Note: the PDK is modified. The flow below ran on IHP SG13G2 with a modified .lib file, in which the cells' delays, pin capacitances and power were randomly rescaled. The results are therefore not those of the original IHP SG13G2. The other PDK files (.lef, .gds, wire RC) are unchanged.

===== src/rtl/uart_out_unit.sv =====
// Output-side responder for the core OUT handshake: buffers the low byte of each
// write in a small FIFO and shifts it out as a UART 8N1 frame on txd.
module uart_out_unit #(
    parameter int CLK_PER_BIT = 868,
    parameter int FIFO_DEPTH  = 16,
    parameter int FIFO_AW     = 4
) (
    input  logic        clk,
    input  logic        rst,
    input  logic        out_req,
    input  logic [31:0] out_data,
    output logic        out_busy,
    output logic        txd,
    output logic        tx_active,
    output logic        overflow
);

    localparam int                  BAUD_W     = $clog2(CLK_PER_BIT);
    localparam logic [BAUD_W-1:0]   BAUD_LAST  = BAUD_W'(CLK_PER_BIT - 1);
    localparam logic [FIFO_AW:0]    COUNT_FULL = (FIFO_AW + 1)'(FIFO_DEPTH);

    typedef enum logic [1:0] {
        IDLE,
        START,
        DATA,
        STOP
    } state_e;

    logic [7:0]         fifo_mem_q [FIFO_DEPTH];
    logic [FIFO_AW-1:0] wr_ptr_q;
    logic [FIFO_AW-1:0] wr_ptr_d;
    logic [FIFO_AW-1:0] rd_ptr_q;
    logic [FIFO_AW-1:0] rd_ptr_d;
    logic [FIFO_AW:0]   count_q;
    logic [FIFO_AW:0]   count_d;
    logic               overflow_q;

    state_e             state_q;
    logic [BAUD_W-1:0]  baud_q;
    logic [2:0]         bit_idx_q;
    logic [7:0]         shift_q;
    logic               txd_q;

    logic               full;
    logic               push;
    logic               pop;
    logic               baud_done;

    // Only the low byte goes on the wire; the upper bits are intentionally ignored.
    logic               unused_data;
    assign unused_data = ^out_data[31:8];

    assign full      = (count_q == COUNT_FULL);
    assign push      = out_req && !full;
    assign pop       = (state_q == IDLE) && (count_q != '0);
    assign baud_done = (baud_q == BAUD_LAST);

    always_comb begin
        wr_ptr_d = push ? wr_ptr_q + FIFO_AW'(1) : wr_ptr_q;
        rd_ptr_d = pop  ? rd_ptr_q + FIFO_AW'(1) : rd_ptr_q;
        case ({push, pop})
            2'b10:   count_d = count_q + (FIFO_AW + 1)'(1);
            2'b01:   count_d = count_q - (FIFO_AW + 1)'(1);
            default: count_d = count_q;
        endcase
    end

    always_ff @(posedge clk) begin
        if (push) begin
            fifo_mem_q[wr_ptr_q] <= out_data[7:0];
        end
    end

    // The full check uses the pre-edge count, so a push into a full FIFO is dropped
    // even when a pop happens on the same edge.
    always_ff @(posedge clk) begin
        if (rst) begin
            wr_ptr_q   <= '0;
            rd_ptr_q   <= '0;
            count_q    <= '0;
            overflow_q <= 1'b0;
        end else begin
            wr_ptr_q <= wr_ptr_d;
            rd_ptr_q <= rd_ptr_d;
            count_q  <= count_d;
            if (out_req && full) begin
                overflow_q <= 1'b1;
            end
        end
    end

    always_ff @(posedge clk) begin
        if (rst) begin
            state_q   <= IDLE;
            baud_q    <= '0;
            bit_idx_q <= '0;
            shift_q   <= '0;
            txd_q     <= 1'b1;
        end else begin
            case (state_q)
                IDLE: begin
                    baud_q <= '0;
                    txd_q  <= 1'b1;
                    if (pop) begin
                        shift_q <= fifo_mem_q[rd_ptr_q];
                        txd_q   <= 1'b0;
                        state_q <= START;
                    end
                end
                START: begin
                    if (baud_done) begin
                        baud_q    <= '0;
                        bit_idx_q <= '0;
                        txd_q     <= shift_q[0];
                        state_q   <= DATA;
                    end else begin
                        baud_q <= baud_q + BAUD_W'(1);
                    end
                end
                DATA: begin
                    if (baud_done) begin
                        baud_q  <= '0;
                        shift_q <= {1'b0, shift_q[7:1]};
                        if (bit_idx_q == 3'd7) begin
                            txd_q   <= 1'b1;
                            state_q <= STOP;
                        end else begin
                            bit_idx_q <= bit_idx_q + 3'd1;
                            txd_q     <= shift_q[1];
                        end
                    end else begin
                        baud_q <= baud_q + BAUD_W'(1);
                    end
                end
                STOP: begin
                    if (baud_done) begin
                        baud_q  <= '0;
                        state_q <= IDLE;
                    end else begin
                        baud_q <= baud_q + BAUD_W'(1);
                    end
                end
                default: begin
                    state_q <= IDLE;
                    txd_q   <= 1'b1;
                end
            endcase
        end
    end

    assign out_busy  = full;
    assign txd       = txd_q;
    assign tx_active = (state_q != IDLE);
    assign overflow  = overflow_q;

endmodule


===== config.mk =====
export PLATFORM = ihp-sg13g2
export DESIGN_NAME = uart_out_unit
export DESIGN_NICKNAME = d
export VERILOG_FILES = /design/src/rtl/uart_out_unit.sv
export SDC_FILE = /design/constraint.sdc
export NUM_CORES = 1
export LEC_CHECK = 0
export ABC_AREA = 1
export BUFFER_PORTS_ARGS = -buffer_cell sg13g2_buf_1
export CAP_MARGIN = 25
export CELL_PAD_IN_SITES_DETAIL_PLACEMENT = 1
export CELL_PAD_IN_SITES_GLOBAL_PLACEMENT = 2
export CORE_MARGIN = 25
export CORE_UTILIZATION = 35
export CTS_CLUSTER_SIZE = 6
export DETAILED_ROUTE_END_ITERATION = 10
export LIB_FILES = /design/modified/sg13g2_stdcell_typ_1p20V_25C.lib
export PLACE_DENSITY = 0.78
export SLEW_MARGIN = 25
export SYNTH_ARGS = -nofsm -noshare
export SYNTH_HDL_FRONTEND = slang
export SYNTH_SLANG_ARGS = --single-unit

===== constraint.sdc =====
create_clock -name clk -period 1.7 [get_ports clk]
set_input_delay 0.255 -clock clk [delete_from_list [all_inputs] [get_ports clk]]
set_output_delay 0.255 -clock clk [all_outputs]
set_load 0.05 [all_outputs]

===== ihp-sg13g2_excerpts/config.mk =====
# Some lines of ihp-sg13g2/config.mk
# A value set with ?= is a default, which the design's own settings replace.
export DONT_USE_CELLS += \
sg13g2_lgcp_1 \
sg13g2_sighold \
sg13g2_slgcp_1 \
sg13g2_dfrbp_2
export IO_PLACER_V ?= Metal2
export IO_PLACER_H ?= Metal3
export MIN_ROUTING_LAYER    ?= Metal2
export MAX_ROUTING_LAYER    ?= Metal5

===== ihp-sg13g2_excerpts/tech.lef =====
# Some lines of ihp-sg13g2/lef/sg13g2_tech.lef
LAYER Metal2
  TYPE ROUTING ;
  DIRECTION VERTICAL ;
  PITCH 0.48 ;
  WIDTH 0.20 ;
END Metal2
LAYER Metal3
  TYPE ROUTING ;
  DIRECTION HORIZONTAL ;
  PITCH 0.42 ;
  WIDTH 0.20 ;
END Metal3
LAYER Metal4
  TYPE ROUTING ;
  DIRECTION VERTICAL ;
  PITCH 0.48 ;
  WIDTH 0.20 ;
END Metal4
LAYER Metal5
  TYPE ROUTING ;
  DIRECTION HORIZONTAL ;
  PITCH 0.42 ;
  WIDTH 0.20 ;
END Metal5
# Some lines of ihp-sg13g2/lef/sg13g2_stdcell.lef
SITE CoreSite
  CLASS CORE ;
  SIZE 0.48 BY 3.78 ;
END CoreSite

===== ihp-sg13g2_excerpts/setRC.tcl =====
# Some lines of ihp-sg13g2/setRC.tcl
# kohm/um and pF/um, for estimates until the routed wires are extracted.
set_layer_rc -layer Metal2 -resistance 2.53519E-03 -capacitance 1.69121E-04
set_layer_rc -layer Metal3 -resistance 1.54329E-03 -capacitance 1.82832E-04
set_layer_rc -layer Metal4 -resistance 6.31424E-04 -capacitance 1.66454E-04
set_layer_rc -layer Metal5 -resistance 6.84051E-04 -capacitance 8.57431E-05
set_wire_rc -signal -resistance 2.07259E-03 -capacitance 1.73072E-04
set_wire_rc -clock -resistance 2.48603E-03 -capacitance 1.44812E-04

===== ihp-sg13g2_excerpts/modified/cells.lib =====
/* modified .lib: these are not the original PDK's values */
/* An excerpt, not the whole library; the values are the modified ones that the flow read. It holds,
   for a selection of cell families, the type with the most total area after synthesis. Some cells
   of the worst setup path after synthesis are included. Some of that path's arcs have their delay
   table, with only the index points near the path's slews and loads. Of an arc's conditions, only
   those that set its delay on the path are kept. The other tables are samples, cut to their first
   index points. Everything else is left out. */
/* /design/modified/sg13g2_stdcell_typ_1p20V_25C.lib (modified) */
library (sg13g2_stdcell_typ_1p20V_25C) {
  delay_model : table_lookup;
  capacitive_load_unit (1,pf);
  leakage_power_unit : "1pW";
  time_unit : "1ns";
  voltage_unit : "1V";
  nom_voltage : 1.2;
  power_lut_template (POWER_7x7ds1) {
    variable_1 : input_transition_time;
    variable_2 : total_output_net_capacitance;
  }
  lu_table_template (TIMING_DELAY_7x7ds1) {
    variable_1 : input_net_transition;
    variable_2 : total_output_net_capacitance;
  }
  power_lut_template (passive_POWER_7x1ds1) {
    variable_1 : input_transition_time;
  }
  cell (sg13g2_a21oi_1) {
    area : 9.072;
    cell_leakage_power : 161.413;
    pin (Y) {
      direction : "output";
      function : "!((A1*A2)+B1)";
      max_capacitance : 0.3;
      internal_power () {
        related_pin : "B1";
        rise_power (POWER_7x7ds1) {
          index_1 ("0.0186, 0.0966");
          index_2 ("0.001, 0.0234");
          values ( \
            "0.0019843, 0.00238021", \
            "0.00193171, 0.00216001" \
          );
        }
      }
    }
    pin (A1) {
      direction : "input";
      capacitance : 0.00364684;
    }
    pin (A2) {
      direction : "input";
      capacitance : 0.00368988;
    }
    pin (B1) {
      direction : "input";
      capacitance : 0.00348273;
    }
  }
  cell (sg13g2_a21oi_2) {
    area : 14.5152;
    pin (Y) {
      direction : "output";
      function : "!((A1*A2)+B1)";
      max_capacitance : 0.6;
      timing () {
        related_pin : "B1";
        timing_sense : negative_unate;
        timing_type : combinational;
        when : "(A1 * !A2)";
        cell_fall (TIMING_DELAY_7x7ds1) {
          index_1 ("0.0186, 0.0966");
          index_2 ("0.001, 0.0468");
          values ( \
            "0.0228463, 0.0842572", \
            "0.0449871, 0.136786" \
          );
        }
      }
    }
    pin (A1) {
      direction : "input";
      capacitance : 0.00703378;
    }
    pin (A2) {
      direction : "input";
      capacitance : 0.00735714;
    }
    pin (B1) {
      direction : "input";
      capacitance : 0.00682453;
    }
  }
  cell (sg13g2_and2_1) {
    area : 9.072;
    cell_leakage_power : 243.57;
    pin (X) {
      direction : "output";
      function : "(A*B)";
      max_capacitance : 0.3;
      timing () {
        related_pin : "A";
        timing_sense : positive_unate;
        timing_type : combinational;
        cell_rise (TIMING_DELAY_7x7ds1) {
          index_1 ("0.0186, 0.0966, 0.174");
          index_2 ("0.001, 0.0234");
          values ( \
            "0.130606, 0.266112", \
            "0.19402, 0.331443", \
            "0.235634, 0.374684" \
          );
        }
      }
    }
    pin (A) {
      direction : "input";
      capacitance : 0.00233916;
    }
    pin (B) {
      direction : "input";
      capacitance : 0.00233323;
    }
  }
  cell (sg13g2_buf_16) {
    area : 45.36;
    pin (X) {
      direction : "output";
      function : "A";
      max_capacitance : 4.8;
      timing () {
        related_pin : "A";
        timing_sense : positive_unate;
        timing_type : combinational;
        cell_fall (TIMING_DELAY_7x7ds1) {
          index_1 ("0.0186, 0.0966");
          index_2 ("0.001, 0.3744");
          values ( \
            "0.074485, 0.152881", \
            "0.118185, 0.198108" \
          );
        }
      }
    }
    pin (A) {
      direction : "input";
      capacitance : 0.0155154;
    }
  }
  cell (sg13g2_buf_8) {
    area : 23.5872;
    cell_leakage_power : 1170.65;
    pin (X) {
      direction : "output";
      function : "A";
      max_capacitance : 2.4;
    }
    pin (A) {
      direction : "input";
      capacitance : 0.00779486;
    }
  }
  cell (sg13g2_dfrbpq_1) {
    area : 48.9888;
    cell_leakage_power : 571.778;
    pin (Q) {
      direction : "output";
      function : "IQ";
      max_capacitance : 0.3;
      timing () {
        related_pin : "CLK";
        timing_sense : non_unate;
        timing_type : rising_edge;
        cell_fall (TIMING_DELAY_7x7ds1) {
          index_1 ("0.0186, 0.0966");
          index_2 ("0.001, 0.0234, 0.039");
          values ( \
            "0.215999, 0.292765, 0.341223", \
            "0.268652, 0.345594, 0.394244" \
          );
        }
      }
    }
    pin (CLK) {
      direction : "input";
      capacitance : 0.00243732;
      internal_power () {
        rise_power (passive_POWER_7x1ds1) {
          index_1 ("0.0186, 0.0966");
          values ( \
            "0.0115991, 0.0111935" \
          );
        }
      }
    }
    pin (D) {
      direction : "input";
      capacitance : 0.00124927;
    }
    pin (RESET_B) {
      direction : "input";
      capacitance : 0.00447626;
    }
    ff (IQ,IQN) {
      clear : "RESET_B'";
      clocked_on : "CLK";
      next_state : "D";
    }
  }
  cell (sg13g2_inv_1) {
    area : 5.4432;
    cell_leakage_power : 129.787;
    pin (Y) {
      direction : "output";
      function : "!(A)";
      max_capacitance : 0.3;
    }
    pin (A) {
      direction : "input";
      capacitance : 0.00263805;
    }
  }
  cell (sg13g2_inv_4) {
    area : 10.8864;
    pin (Y) {
      direction : "output";
      function : "!(A)";
      max_capacitance : 1.2;
      timing () {
        related_pin : "A";
        timing_sense : negative_unate;
        timing_type : combinational;
        cell_fall (TIMING_DELAY_7x7ds1) {
          index_1 ("0.0186, 0.0966, 0.174");
          index_2 ("0.001, 0.0936, 0.156");
          values ( \
            "0.0208187, 0.0923063, 0.136887", \
            "0.0409348, 0.150627, 0.199124", \
            "0.0511154, 0.194083, 0.25135" \
          );
        }
      }
    }
    pin (A) {
      direction : "input";
      capacitance : 0.0103234;
    }
  }
  cell (sg13g2_nand2_1) {
    area : 7.2576;
    cell_leakage_power : 186.052;
    pin (Y) {
      direction : "output";
      function : "!(A*B)";
      max_capacitance : 0.3;
    }
    pin (A) {
      direction : "input";
      capacitance : 0.00242418;
    }
    pin (B) {
      direction : "input";
      capacitance : 0.00250162;
    }
  }
  cell (sg13g2_nand2_2) {
    area : 10.8864;
    pin (Y) {
      direction : "output";
      function : "!(A*B)";
      max_capacitance : 0.6;
      timing () {
        related_pin : "B";
        timing_sense : negative_unate;
        timing_type : combinational;
        cell_fall (TIMING_DELAY_7x7ds1) {
          index_1 ("0.0186, 0.0966");
          index_2 ("0.001, 0.0468");
          values ( \
            "0.0560115, 0.222419", \
            "0.0957837, 0.284156" \
          );
        }
      }
    }
    pin (A) {
      direction : "input";
      capacitance : 0.00469696;
    }
    pin (B) {
      direction : "input";
      capacitance : 0.00479903;
    }
  }
  cell (sg13g2_nor2_1) {
    area : 7.2576;
    cell_leakage_power : 150.092;
    pin (Y) {
      direction : "output";
      function : "!(A+B)";
      max_capacitance : 0.3;
      internal_power () {
        related_pin : "B";
        rise_power (POWER_7x7ds1) {
          index_1 ("0.0186, 0.0966");
          index_2 ("0.001, 0.0234, 0.039");
          values ( \
            "0.00257644, 0.00305833, 0.00306122", \
            "0.00248022, 0.00276618, 0.00280715" \
          );
        }
      }
    }
    pin (A) {
      direction : "input";
      capacitance : 0.0026758;
    }
    pin (B) {
      direction : "input";
      capacitance : 0.00256877;
    }
  }
  cell (sg13g2_nor2_2) {
    area : 10.8864;
    pin (Y) {
      direction : "output";
      function : "!(A+B)";
      max_capacitance : 0.3;
      timing () {
        related_pin : "B";
        timing_sense : negative_unate;
        timing_type : combinational;
        cell_fall (TIMING_DELAY_7x7ds1) {
          index_1 ("0.0186, 0.0966, 0.174, 0.3294");
          index_2 ("0.001, 0.0234");
          values ( \
            "0.020745, 0.0499909", \
            "0.040565, 0.0914023", \
            "0.0510109, 0.118507", \
            "0.0636069, 0.157872" \
          );
        }
      }
    }
    pin (A) {
      direction : "input";
      capacitance : 0.00510692;
    }
    pin (B) {
      direction : "input";
      capacitance : 0.0049318;
    }
  }
  cell (sg13g2_nor3_2) {
    area : 16.3296;
    pin (Y) {
      direction : "output";
      function : "!(A+B+C)";
      max_capacitance : 0.6;
      timing () {
        related_pin : "C";
        timing_sense : negative_unate;
        timing_type : combinational;
        cell_fall (TIMING_DELAY_7x7ds1) {
          index_1 ("0.0966, 0.174");
          index_2 ("0.001, 0.0468, 0.078");
          values ( \
            "0.04556, 0.127534, 0.166825", \
            "0.0571101, 0.164007, 0.210122" \
          );
        }
      }
    }
    pin (A) {
      direction : "input";
      capacitance : 0.00506853;
    }
    pin (B) {
      direction : "input";
      capacitance : 0.00506158;
    }
    pin (C) {
      direction : "input";
      capacitance : 0.00490323;
    }
  }
  cell (sg13g2_o21ai_1) {
    area : 9.072;
    cell_leakage_power : 221.62;
    pin (Y) {
      direction : "output";
      function : "!((A1+A2)*B1)";
      max_capacitance : 0.3;
      timing () {
        related_pin : "A1";
        timing_sense : negative_unate;
        timing_type : combinational;
        cell_rise (TIMING_DELAY_7x7ds1) {
          index_1 ("0.0186, 0.0966, 0.174");
          index_2 ("0.001, 0.0234");
          values ( \
            "0.0815466, 0.272825", \
            "0.116325, 0.312359", \
            "0.138938, 0.346193" \
          );
        }
      }
    }
    pin (A1) {
      direction : "input";
      capacitance : 0.00293325;
    }
    pin (A2) {
      direction : "input";
      capacitance : 0.00290632;
    }
    pin (B1) {
      direction : "input";
      capacitance : 0.00279238;
    }
  }
  cell (sg13g2_tiehi) {
    area : 7.2576;
    cell_leakage_power : 103.938;
    pin (L_HI) {
      direction : "output";
      function : "1";
    }
  }
  cell (sg13g2_xnor2_1) {
    area : 14.5152;
    cell_leakage_power : 272.674;
    pin (Y) {
      direction : "output";
      function : "!(A^B)";
      max_capacitance : 0.3;
      timing () {
        related_pin : "A";
        timing_sense : non_unate;
        timing_type : combinational;
        cell_rise (TIMING_DELAY_7x7ds1) {
          index_1 ("0.0186, 0.0966");
          index_2 ("0.001, 0.0234, 0.039");
          values ( \
            "0.100633, 0.344868, 0.511242", \
            "0.151585, 0.404379, 0.571426" \
          );
        }
      }
    }
    pin (A) {
      direction : "input";
      capacitance : 0.00719589;
    }
    pin (B) {
      direction : "input";
      capacitance : 0.00651304;
    }
  }
}

(results with the modified .lib)
# The excerpt's cells in the synthesized netlist
# cell n area_um2
set synth_cell_usage {}
lappend synth_cell_usage {dfrbpq_1 170 8328.1}
lappend synth_cell_usage {nor2_1 293 2126.5}
lappend synth_cell_usage {a21oi_1 160 1451.5}
lappend synth_cell_usage {nor2_2 35 381.0}
lappend synth_cell_usage {buf_8 16 377.4}
lappend synth_cell_usage {inv_1 52 283.0}
lappend synth_cell_usage {nand2_1 23 166.9}
lappend synth_cell_usage {nor3_2 7 114.3}
lappend synth_cell_usage {a21oi_2 4 58.1}
lappend synth_cell_usage {inv_4 5 54.4}
lappend synth_cell_usage {nand2_2 5 54.4}
lappend synth_cell_usage {buf_16 1 45.4}
lappend synth_cell_usage {xnor2_1 2 29.0}
lappend synth_cell_usage {o21ai_1 2 18.1}
lappend synth_cell_usage {and2_1 1 9.1}
lappend synth_cell_usage {tiehi 1 7.3}
lappend synth_cell_usage {{types not in the excerpt (13)} 193 1768.8}
lappend synth_cell_usage {{all cells} 970 15273.4}

# Slew, load and delay along the worst setup path after synthesis
# OpenSTA, ideal clock, no wires.
dict set report synth_path_start {
  path_kind {reg2reg}
  launch_clk_at_ns 0.0000
}
# cell pins edges in_slew_ns output_load_pF arc_delay_ns
set synth_arcs {}
lappend synth_arcs {dfrbpq_1 {CLK -> Q} {rise -> fall} 0.0000 0.0153 0.2523}
lappend synth_arcs {buf_16 {A -> X} {fall -> fall} 0.0775 0.0268 0.1130}
lappend synth_arcs {nor2_2 {A -> Y} {fall -> rise} 0.0271 0.0077 0.0652}
lappend synth_arcs {nand2_2 {B -> Y} {rise -> fall} 0.0627 0.0073 0.1030}
lappend synth_arcs {nor2_2 {B -> Y} {fall -> rise} 0.0785 0.0587 0.2406}
lappend synth_arcs {nor2_2 {B -> Y} {rise -> fall} 0.2692 0.0128 0.1028}
lappend synth_arcs {nor2_2 {A -> Y} {fall -> rise} 0.0755 0.0284 0.1505}
lappend synth_arcs {inv_4 {A -> Y} {rise -> fall} 0.1420 0.0146 0.0659}
lappend synth_arcs {nor2_2 {B -> Y} {fall -> rise} 0.0470 0.0096 0.0700}
lappend synth_arcs {a21oi_2 {B1 -> Y} {rise -> fall} 0.0650 0.0208 0.0704}
lappend synth_arcs {nor2_2 {B -> Y} {fall -> rise} 0.0904 0.0051 0.0678}
lappend synth_arcs {nor2_2 {B -> Y} {rise -> fall} 0.0547 0.0072 0.0407}
lappend synth_arcs {nor4_1 {D -> Y} {fall -> rise} 0.0421 0.0050 0.1338}
lappend synth_arcs {nor3_2 {C -> Y} {rise -> fall} 0.1562 0.0013 0.0550}
dict set report synth_capture {
  arrival_ns 1.5312
  required_time_ns 1.5224
  path_slack_ns -0.0088
}

(results with the modified .lib)
==> summary.txt <==
Routing
  • Via density: 5.31
  • Via count: 7042
  • WL per Instance: 23.4 µm
  • First DRT Iteration DRCs: 240
  • Post-route ant nets: 0
  • Detailed Routing Iterations Pass 1: 4
  • WL final: 31000 µm
  • Residual DRC: 0

Timing
  • Max Transition Viols Final: 0
  • RSZ-0062 raised after global routing: yes
  • Worst-Margin Slew: 316 ps
  • Setup TNS: 0 ps
  • Period utilization: 97.2%
  • Final Hold Viols: 0
  • Pins over their fanout limit: 1
  • Final Critical Period: 1650 ps
  • Hold WS: 93.8 ps
  • Slew headroom: 87.4%
  • Fmax: 605 MHz
  • Final setup fails: 0
  • Worst Skew: 8.82 ps

Synthesis
  • Sequential-to-total area share from yosys stat: 54.5%
  • Most common flop cell mapped by yosys: dfrbpq_1
  • Area leader, netlist: dfrbpq_1
  • Synthesized instance count: 970
  • Post-synthesis cell type count: 29
  • Cell Area, Synth: 0.0153 mm²
  • Synthesis Warnings: 1
  • Yosys top cell area share: 54.5%
  • Yosys reg bits: 170
  • Area contributors post-synth: dfrbpq_1 (55%), nor2_1 (14%), a21oi_1 (9.5%)
  • Syn avg cell area: 15.7 µm²

Pwr
  • Switch Pwr: 3090 µW
  • Maximum vdd drop: 7840 µV
  • Pwr dens: 708 mW/mm²
  • Leak: 2.49 µW
  • Comb power frac: 20.5%
  • Switching Share: 22.5%
  • Clk network pwr share: 29.0%
  • Pint: 10700 µW
  • Share of power burned in registers: 50.5%

Final layout
  • Fill count: 2980
  • Area occupied by multi-input gates: 0.00597 mm²
  • Nets: 1352
  • Layout Cells excl Fill: 1325
  • Flip-flop and latch area: 0.00834 mm²
  • Antenna diode count: 0
  • Layout cell share with drive strength beyond 1: 17.0%
  • Area Growth Syn to Fin: 27.2%

Worst setup path
  • Worst Setup End Kind: flip-flop
  • Critical-path cell list: nand2_2, buf_1, nor2_2, inv_2, nor3_2, nand2_2, inv_2, nand2_2, nor2_2, nand2_2, buf_1, nor2b_2, nor3_2
  • Worst path slowest cell: dfrbpq_2
  • Max incr delay on CP: 270 ps
  • WS Path Type: reg -> reg
  • Crit-path max FO: 3
  • Worst path most repeated cell: nand2_2
  • Worst path arrival time: 1930 ps
  • Critical path required time: 1970 ps
  • Worst Setup Start Kind: flip-flop

CTS
  • H-tree Lvls: 5
  • Clock slew at reported path FFs: 30 ps
  • Worst-case clock buffer depth: 3
  • Num Clock Sinks: 170
  • CTS root buf: buf_8
  • CTS tree: built
  • TritonCTS buffer count: 49
  • Skew-Pair Late Insertion Delay: 440 ps

Run status
  • Violated checks: max-fanout violations
  • Status: finished with violations

Hold path
  • HP Class: in -> reg

Die
  • Row cnt: 54
  • Initial Util: 35.9%
  • Num ports: 39
  • Die ar.: 0.0670 mm²
  • Die width: 259 µm
  • Height of the die: 259 µm
  • Num tapcells: 0
  • Core box area: 0.0425 mm²

Placed design
  • Placed insts: 1221
  • Port Buf Inserts: 14
  • Final RePlAce weighted congestion: 0.453
  • DP HPWL: 22900 µm

Global route
  • Largest net degree at the start of global routing: 17
  • Vias in the first global route: 7611
  • Initial antenna violation count: 0
  • First-pass GRT wire length: 48600 µm
  • GRT overflow: 0
  • GRT Total Usage: 6.23%

Flow run
  • Max cap viols: 0
## layout make-up
cell class                 instances  area share [%]
timing repair buffer             182            9.82
clock buffer                      49            7.74
clock inverter                    10           0.280
inverter                          65            2.18
multi-input combinational        679            30.7
tie                              170            6.35
sequential                       170            42.9
## repair_timing
action	CTS	global route
setup buffers	6	40
pin swaps	4	25
hold buffers	0	0
gates resized for setup	6	65
endpoints found under the setup margin	19	135
## cell families (layout without fill, tap and decap cells)
family | after synthesis | count (layout) | share of synthesized area, %
buffers and inverters | 120 | 306 | 7.32
other | 1 | 170 | 0.0475
AO/OA/AOI/OAI | 180 | 180 | 11.2
AND/OR/NAND/NOR | 496 | 496 | 26.7
XOR/XNOR | 3 | 3 | 0.285
flip-flops | 170 | 170 | 54.5
## cell usage in the layout (no fill, tap or decap)
cell,count
nor2_1,280
tiehi,170
dfrbpq_1,164
a21oi_1,159
buf_1,113
nor3_1,109
buf_8,60
inv_1,57
nor2_2,48
buf_2,29
nand2_1,21
nor3_2,16
buf_16,16
buf_4,13
inv_2,10
nand2_2,7
inv_4,7
a22oi_1,7
a221oi_1,7
dfrbpq_2,6
a21oi_2,5
nor2b_2,5
nor2b_1,3
nor4_2,2
xnor2_1,2
o21ai_1,2
nand2b_1,2
nand4_1,1
inv_8,1
xor2_1,1
nor4_1,1
and2_1,1
## power groups by stage
stage          sequential (µW)  clock, µW  combinational, µW
6_report                  6960       3990               2820
5_1_grt                   7020       4230               3190
4_1_cts                   6960       4050               2660
3_5_place_dp              7010          0               2630
3_3_place_gp              6990          0               2570
2_1_floorplan             6940          0               1860
## per-layer routing
| metal | wire length (µm) | global-route usage (%) | part of all wire (%) | vias up |
|---|---|---|---|---|
| Metal2 | 17300 | 15.2 | 56 | 3138 |
| Metal3 | 13500 | 10.2 | 44 | 37 |
| Metal1 | - | - | - | 3867 |
| Metal5 | 0 | 0 | 0 | - |
| Metal4 | 199 | 0 | 0.64 | 0 |
## sequential cells by signal, summed over array words and instances (netlist names), named ones only
| name | flops |
|---|---|
| baud_q | 10 |
| bit_idx_q | 3 |
| count_q | 5 |
| fifo_mem_q | 128 |
| overflow | 1 |
| rd_ptr_q | 4 |
| shift_q | 8 |
| state_q | 2 |
| txd | 1 |
| wr_ptr_q | 4 |
## cell usage after synthesis (2+ instances only)
master	count
a21oi_2	4
a21oi_1	160
dfrbpq_1	170
nor2b_2	4
nor2b_1	4
a22oi_1	7
xnor2_1	2
buf_8	16
nor2_2	35
nand2b_1	2
nor3_1	118
nand2_2	5
inv_1	52
a221oi_1	7
nor3_2	7
nor4_1	3
nor2_1	293
inv_4	5
nand2_1	23
buf_4	2
o21ai_1	2
inv_2	8
buf_2	5
buf_1	31
## stage by stage
| step | worst slack [ps] | area, µm² | utilization [%] | power [µW] |
|---|---|---|---|---|
| floorplan | -8.50 | 16500 | - | 8800 |
| global placement | -41.9 | 17200 | 40.4 | 9560 |
| detailed placement | -71.8 | 17200 | 40.4 | 9640 |
| CTS | -28.0 | 18800 | 44.2 | 13700 |
| global route | -78.1 | 19400 | 45.7 | 14400 |
| finish | 47.8 | 19400 | 45.7 | 13800 |
## worst paths after layout
check	startpoint	endpoint	slack [ps]	depth (start not counted)
min	out_req	overflow	90	3
max reg2reg	baud_q[0]	baud_q[9]	50	13
max	baud_q[0]	baud_q[9]	50	13
min reg2reg	rd_ptr_q[3]	rd_ptr_q[3]	400	2
## worst max-delay path, delay by kind of cell, from the launching register on
family | cells | cell delay [ps]
DFF | 1 | 270
and+or+nand+nor | 9 | 870
buffers and inverters | 4 | 350
No activity file was read; power rests on OpenSTA's default activity.
